**src/rtl/uart_rx.sv**
```systemverilog
// uart_rx: UART receiver with 2-flop input synchronizer, mid-bit sampling and framing-error detection
// Ports:
//   clk            rising-edge clock
//   reset          synchronous active-high reset
//   i_serial_data  asynchronous serial line, idle high
//   o_rx_data      last correctly received payload
//   o_rx_done      one-cycle pulse when o_rx_data updates
//   o_rx_busy      high while a frame is being received
//   o_frame_err    one-cycle pulse on a bad stop bit
module uart_rx #(
  parameter int BIT_RATE     = 115200,
  parameter int CLK_FREQ     = 10_000_000,
  parameter int PAYLOAD_BITS = 8
) (
  input  logic                    clk,
  input  logic                    reset,
  input  logic                    i_serial_data,
  output logic [PAYLOAD_BITS-1:0] o_rx_data,
  output logic                    o_rx_done,
  output logic                    o_rx_busy,
  output logic                    o_frame_err
);
  localparam int CYCLES_PER_BIT = CLK_FREQ / BIT_RATE;
  localparam int HALF_BIT       = CYCLES_PER_BIT / 2;
  localparam int CW             = $clog2(CYCLES_PER_BIT) + 1;
  localparam int IW             = $clog2(PAYLOAD_BITS) + 1;
  typedef enum logic [2:0] {IDLE, START, DATA, STOP, WAIT_HIGH} state_t;
  state_t                  r_state;
  logic [1:0]              r_sync;
  logic [CW-1:0]           r_cnt;
  logic [IW-1:0]           r_idx;
  logic [PAYLOAD_BITS-1:0] r_shift;
  logic                    w_rx_s;
  logic                    w_half;
  logic                    w_full;
  assign w_rx_s = r_sync[1];
  assign w_half = r_cnt == CW'(HALF_BIT - 1);
  assign w_full = r_cnt == CW'(CYCLES_PER_BIT - 1);
  always_ff @(posedge clk) begin
    if (reset) begin
      r_state     <= IDLE;
      r_sync      <= 2'b11;
      r_cnt       <= '0;
      r_idx       <= '0;
      r_shift     <= '0;
      o_rx_data   <= '0;
      o_rx_done   <= 1'b0;
      o_rx_busy   <= 1'b0;
      o_frame_err <= 1'b0;
    end else begin
      r_sync      <= {r_sync[0], i_serial_data};
      o_rx_done   <= 1'b0;
      o_frame_err <= 1'b0;
      case (r_state)
        IDLE:
          if (!w_rx_s) begin
            r_cnt     <= '0;
            r_state   <= START;
            o_rx_busy <= 1'b1;
          end
        // a start bit still low at its midpoint is genuine; otherwise it was a glitch
        START:
          if (w_half) begin
            r_cnt     <= '0;
            r_idx     <= '0;
            r_state   <= w_rx_s ? IDLE : DATA;
            o_rx_busy <= !w_rx_s;
          end else r_cnt <= r_cnt + 1'b1;
        // bits arrive LSB first, so shifting in at the MSB leaves bit 0 at the LSB
        DATA:
          if (w_full) begin
            r_cnt   <= '0;
            r_shift <= {w_rx_s, r_shift[PAYLOAD_BITS-1:1]};
            r_idx   <= r_idx + 1'b1;
            if (r_idx == IW'(PAYLOAD_BITS - 1)) r_state <= STOP;
          end else r_cnt <= r_cnt + 1'b1;
        // leaving at stop-bit middle gives half a bit of slack for back-to-back frames
        STOP:
          if (w_full) begin
            r_cnt <= '0;
            if (w_rx_s) begin
              o_rx_data <= r_shift;
              o_rx_done <= 1'b1;
              o_rx_busy <= 1'b0;
              r_state   <= IDLE;
            end else begin
              o_frame_err <= 1'b1;
              r_state     <= WAIT_HIGH;
            end
          end else r_cnt <= r_cnt + 1'b1;
        // a held-low line (break) must not be mistaken for new start bits
        WAIT_HIGH:
          if (w_rx_s) begin
            o_rx_busy <= 1'b0;
            r_state   <= IDLE;
          end
        default: r_state <= IDLE;
      endcase
    end
  end
endmodule

```
**config.mk**
```make
export PLATFORM = asap7
export DESIGN_NAME = uart_rx
export DESIGN_NICKNAME = d
export VERILOG_FILES = /design/src/rtl/uart_rx.sv
export SDC_FILE = /design/constraint.sdc
export NUM_CORES = 1
export LEC_CHECK = 0
export BUFFER_PORTS_ARGS = -buffer_cell BUFx2_ASAP7_75t_R
export CAP_MARGIN = 30
export CORE_MARGIN = 1.2
export CORE_UTILIZATION = 54
export CORNER = WC
export DETAILED_ROUTE_END_ITERATION = 8
export GPL_TIMING_DRIVEN = 0
export PLACE_DENSITY = 0.84
export SYNTH_ARGS = -nofsm -noshare
export SYNTH_HDL_FRONTEND = slang
export SYNTH_SLANG_ARGS = --single-unit
```
**constraint.sdc**
```tcl
# times in ps, capacitances in fF
create_clock -name clk -period 435 [get_ports clk]
set_clock_uncertainty 15 [all_clocks]
set_input_delay 0 -clock clk [delete_from_list [all_inputs] [get_ports clk]]
set_output_delay 0 -clock clk [all_outputs]
set_load 1 [all_outputs]
```
==> results of run 1 <==
power breakdown:
part / internal, W / total (W) / leakage, nW / switching [W]
logic: 0.0000359 / 0.0000687 / 332 / 0.0000325
clock network: 0.0000116 / 0.0000387 / 7.90 / 0.0000271
registers: 0.0000844 / 0.0000885 / 93.1 / 0.00000395
registers in the layout, indices dropped and copies added (netlist names), 2 cells and up:
| signal | flops |
|---|---|
| o_rx_data | 8 |
| r_cnt | 8 |
| r_shift | 8 |
| r_idx | 4 |
| r_state | 3 |
| r_sync | 2 |
cell usage after synthesis, drive strengths merged:
cell	instances	area, um2
DFFHQN	36	10.5
INV	35	1.57
BUF	25	1.82
OA211	20	2.33
AO21	17	1.49
NAND2	15	1.31
AND3	12	1.05
AND2	10	0.991
AND4	9	0.919
OR3	8	0.700
NOR2	6	0.525
OA21	4	0.408
OAI21	3	0.350
OR2	3	0.262
OR4	3	0.306
XNOR2	3	0.496
XOR2	2	0.321
AOI211	1	0.175
AOI21	1	0.117
NAND3	1	0.160
OA31	1	0.219
OAI22	1	0.146
OR5	1	0.131
worst max-delay path: stages (launching register included):
cell      delay (ps)
DFFHQNx2         123
AND2x2            48
AND2x2            37
NAND3x1           49
BUFx6f            47
NOR2x1            17
OR3x1             50
AOI21x1           20
metal layers:
metal,global-route usage,wire (um)
M7,0,0
M6,0,0
M5,0.0194,9
M4,0.0252,32
M3,0.122,208
M2,0.137,173
layout make-up:
type                            instances  area, um2  area share
Multi-Input combinational cell        121       12.5       0.406
Sequential cell                        36       10.5       0.341
Timing Repair Buffer                   31       2.29      0.0742
Buffer                                 25       1.91      0.0619
Inverter                               35       1.57      0.0510
Tap cell                               50       1.46      0.0473
Clock buffer                            5      0.365      0.0118
Clock inverter                          3      0.219     0.00709
worst max path at each step:
stage	from	endpoint	slack, ps	cells after the start
final	r_state[2]	r_idx[3]	3	7
after global routing	r_state[2]	r_idx[3]	-6	7
after CTS	r_state[0]	r_cnt[7]	4	6
after detailed placement	r_state[2]	r_idx[3]	-26	7
after global placement	r_state[1]	r_cnt[7]	-23	6
after floorplan	r_state[1]	r_cnt[7]	-3	6
per-stage QoR:
step | hold WS, ps | instances | area (um2) | total power [W]
floorplan | 1.36 | 217 | 26.3 | 0.000144
global placement | 23.4 | 279 | 28.6 | 0.000150
detailed placement | 25.8 | 279 | 28.6 | 0.000150
CTS | 2.53 | 304 | 30.6 | 0.000195
global route | 1.87 | 306 | 30.9 | 0.000202
finish | 5.44 | 306 | 30.9 | 0.000196
what timing repair did:
| item | 4_1_cts | 5_1_grt |
|---|---|---|
| endpoints found under the hold margin | 12 | 0 |
| hold buffers | 6 | 0 |
| resized for setup | 4 | 2 |
| setup buffers | 11 | 2 |
| pin swaps | 3 | 2 |
| endpoints found under the setup margin | 21 | 11 |
cell families (layout without fill, tap and decap cells):
logic type	Yosys count	after routing	share of synthesized area
compound gates	48	48	0.199
xor+xnor	5	5	0.0310
buf+inv	60	99	0.129
flops	36	36	0.399
simple gates	68	68	0.242
==> flow_metrics.tcl, run 1 <==
set metrics [dict create \
    status "completed" \
    ant_nets 0 \
    clk_pin_slew_worst_paths_ps 56 \
    period_share 0.992 \
    start_util 0.564 \
    slew_headroom 0.626 \
    diodes 0 \
    dieArea_um2 88.0 \
    end_kind "register" \
    final.setup.worst_slack_ps 3.47 \
    crit_required_ps 476 \
    grt_max_degree 13 \
    grt_pass1_wl_um 718 \
    worstReg2RegStart "r_state[2]" \
    nets 258 \
    cap_violations 0 \
    syn-cell-area_um2 26.3 \
    cts_tree "built" \
    cts_max_level 2 \
    timing.fmax_mhz 2320 \
    wl_per_cell_um 1.38 \
    r2r_slack_ps 3 \
    num_rows 25 \
    drv_slew 0 \
    grt_pass1_vias 1711 \
    mostFrequentLayoutCells "57 x BUFx2, 35 x DFFHQNx1, 34 x INVx1" \
    ys_ff_latch 36 \
    yosysWarnings 1 \
    dp_slack_ps -26.3 \
    clock_sinks 36 \
    rsz0062_at_grt "true" \
    reg2reg_depth 7 \
    hpwl_um 301 \
    io_pins 14 \
    synthDistinctLibCells 26 \
    die_h_um 9.38 \
    syn_to_final_growth_pct 17.3 \
    io_buffers 12 \
    gp_congestion 0.522 \
    crit_type "reg -> reg" \
    vias 1873 \
    overflow 0 \
    drc 0 \
    startpoint_type "register" \
    seq_area_frac_synth 0.399 \
    wirelength_um 422 \
    die_w_um 9.38 \
    layout_commonest_cell "BUFx2" \
    dr.pass1.iters 3 \
    grt_usage 0.0625 \
    core-area_um2 46.7 \
    fin_util 0.661 \
    p_leak_nw 433 \
    hold_path.class "in -> reg" \
    cts_buffers 5 \
    synthesis.instances 217 \
    setup_tns_ps 0 \
    syn_avg_cell_area_um2 0.121 \
    syn_nets 220 \
    via_per_inst 6.12 \
    hold_violations 0 \
    period_needed_ps 432 \
    path_max_fanout 10 \
    cts_root_buffer "BUFx2" \
    r2r-end "r_idx[3]" \
    drtIter0Drc 30 \
    clock_latency_ps 79 \
    hold_path_end "r_idx[3]" \
    clockBufferDepth 2 \
    fill_cells 248 \
    holdCritStartpoint "reset" \
    tightest_slew_ps 120 \
    ir_drop_uv 1600 \
    cellPowerDensity_mw_per_mm2 6350 \
    crit_arrival_ps 472 \
    min_path_cells 5 \
    setup_viol 0 \
    final_layout_size_suffix_gt1_frac 0.434 \
]
No activity file was read; power rests on OpenSTA's default activity.
==> inputs of run 2 (changes only) <==
--- a/config.mk
+++ b/config.mk
@@ -11,7 +11,7 @@
 export CORE_UTILIZATION = 54
 export CORNER = WC
 export DETAILED_ROUTE_END_ITERATION = 8
-export GPL_TIMING_DRIVEN = 0
+export MAX_ROUTING_LAYER = M5
 export PLACE_DENSITY = 0.84
 export SYNTH_ARGS = -nofsm -noshare
 export SYNTH_HDL_FRONTEND = slang
==> run 2 against run 1 <==
  * Core utilization is 2.4 points lower
  * Sequential share of layout area up 1.3 points
  * The run now ends with hold timing unresolved
  * Highest routed layer unchanged
  * Register-to-register slack is essentially flat
  * Flip-flop and latch count unchanged
  * Via count is 3.0% lower
  * Die area unchanged
  * Cell area fell by 3.7%
  * Global-route usage grew 1.5 points
==> flow_metrics.tcl, run 2 (synthesized netlist as in run 1, its figures left out) <==
set metrics [dict create \
    final.setup.worst_slack_ps 2.13 \
    slew_headroom 0.378 \
    overflow 0 \
    nets 241 \
    m3_length_um 202 \
    crit_type "reg -> reg" \
    hpwl_um 298 \
    reg2reg_depth 6 \
    cp_common_cell "AND2x4" \
    fill_cells 236 \
    grt_pass1_vias 1607 \
    grt_usage 0.0779 \
    hold_violations 2 \
    status "finished, violations left" \
    drtIter0Drc 47 \
    hold_path.class "in -> reg" \
    cp-endpoint "r_cnt[7]" \
    startpoint_type "register" \
    holdCritStartpoint "reset" \
    syn_to_final_growth_pct 13.0 \
    m2_usage 0.139 \
    path_max_fanout 6 \
    drc 0 \
    worstReg2RegStart "r_state[0]" \
    busiest_layer "M2" \
    crit_arrival_ps 485 \
    via_per_inst 6.28 \
    violations "hold timing" \
    m4_length_um 40 \
    start_util 0.564 \
    timing.fmax_mhz 2310 \
    layout_commonest_cell "BUFx2" \
    setup_viol 0 \
    die_h_um 9.38 \
    cellPowerDensity_mw_per_mm2 6920 \
    cts_tree "built" \
    cap_violations 0 \
    diodes 0 \
    wl_per_cell_um 1.45 \
    io_buffers 13 \
    clock_sinks 36 \
    clockBufferDepth 2 \
    io_pins 14 \
    grt.m4_usage 0.0182 \
    dr.pass1.iters 4 \
    mostFrequentLayoutCells "44 x BUFx2, 36 x DFFHQNx1, 34 x INVx1" \
    drv_slew 0 \
    tightest_slew_ps 199 \
    wirelength_um 419 \
    rsz0062_at_grt "true" \
    cts_max_level 2 \
    finalPower_w 0.000206 \
    place_inst 269 \
    grt_max_degree 24 \
    holdWs_ps -0.152 \
    r2r_slack_ps 2 \
    slowest_stage "DFFHQNx1" \
    die_w_um 9.38 \
    dp_slack_ps 8.63 \
    crit_required_ps 487 \
    setup.worst_path.start "r_state[0]" \
    r2r-end "r_cnt[7]" \
    end_kind "register" \
    p_leak_nw 398 \
    period_share 0.995 \
    ir_drop_uv 2080 \
    period_needed_ps 433 \
    fin_util 0.637 \
    grt_pass1_wl_um 689 \
    m2Wirelength_um 165 \
    crit_chain "AND2x4 > AO21x1 > OR5x2 > OR4x1 > XNOR2x1 > AND2x4" \
    top_regs "o_rx_data (8), r_cnt (8), r_shift (8)" \
    grtUsagem3 0.113 \
    num_rows 25 \
    core-area_um2 46.7 \
    final_layout_size_suffix_gt1_frac 0.385 \
    cpPeakStageDelay_ps 114 \
    ant_nets 0 \
    gp_congestion 0.547 \
    clk_pin_slew_worst_paths_ps 54 \
    dieArea_um2 88.0 \
    vias 1816 \
    final_cells 289 \
    cts_buffers 5 \
    clock_latency_ps 80 \
    cts_root_buffer "BUFx2" \
]
## run 2: changes by cell type in the layout (fill, tap and decap cells not counted), sizes merged
cell  delta
BUF     -15
INV      -2
## run 2: power breakdown
part           switching, W  internal, W
registers        0.00000467    0.0000844
clock network     0.0000269    0.0000255
logic             0.0000305    0.0000331
total             0.0000621     0.000143
## run 2: critical path, delay by kind of cell, from the launching register on
family	cells	cell delay [ps]
xor gates and xnor gates	1	25
AOI/OAI and AO/OA	1	35
DFF	1	114
and+or+nand+nor	4	231
## run 2: area by class of cell
| class | count | area (um2) | share of cell area |
|---|---|---|---|
| clock inverter | 1 | 0.102 | 0.00343 |
| multi-input combinational | 121 | 12.5 | 0.420 |
| tap | 50 | 1.46 | 0.0491 |
| clock buffer | 7 | 0.773 | 0.0260 |
| timing repair buffer | 39 | 2.84 | 0.0957 |
| inverter | 35 | 1.57 | 0.0530 |
| sequential | 36 | 10.5 | 0.353 |
## run 2: what timing repair did
item	CTS	global route
resized for setup	0	1
endpoints found under the hold margin	13	0
hold buffers	7	0
setup buffers	0	5
setup endpoints to repair	0	14
## run 2: per-stage QoR
stage	cell area, um2	TNS, ps
after global routing	29.7	-5.33
after CTS	29.3	0
after detailed placement	27.9	0
after floorplan	26.3	-2.81
after global placement	27.9	0
final	29.7	0
## run 2: worst min-delay path by stage
stage / end / slack, ps / cells after the start
floorplan: r_sync[0] / 1 / 1
global placement: r_idx[3] / 23 / 2
detailed placement: r_idx[3] / 25 / 2
CTS: r_sync[0] / 8 / 5
global route: r_cnt[1] / 0.5 / 5
finish: r_cnt[1] / -0.2 / 5
## run 2: routing by layer
layer  vias to the layer above  share of wire
M5                           0          0.024
M3                         114           0.48
M1                         749              -
M2                         943           0.39
M6                           0              0
M7                           -              0
M4                          10          0.095
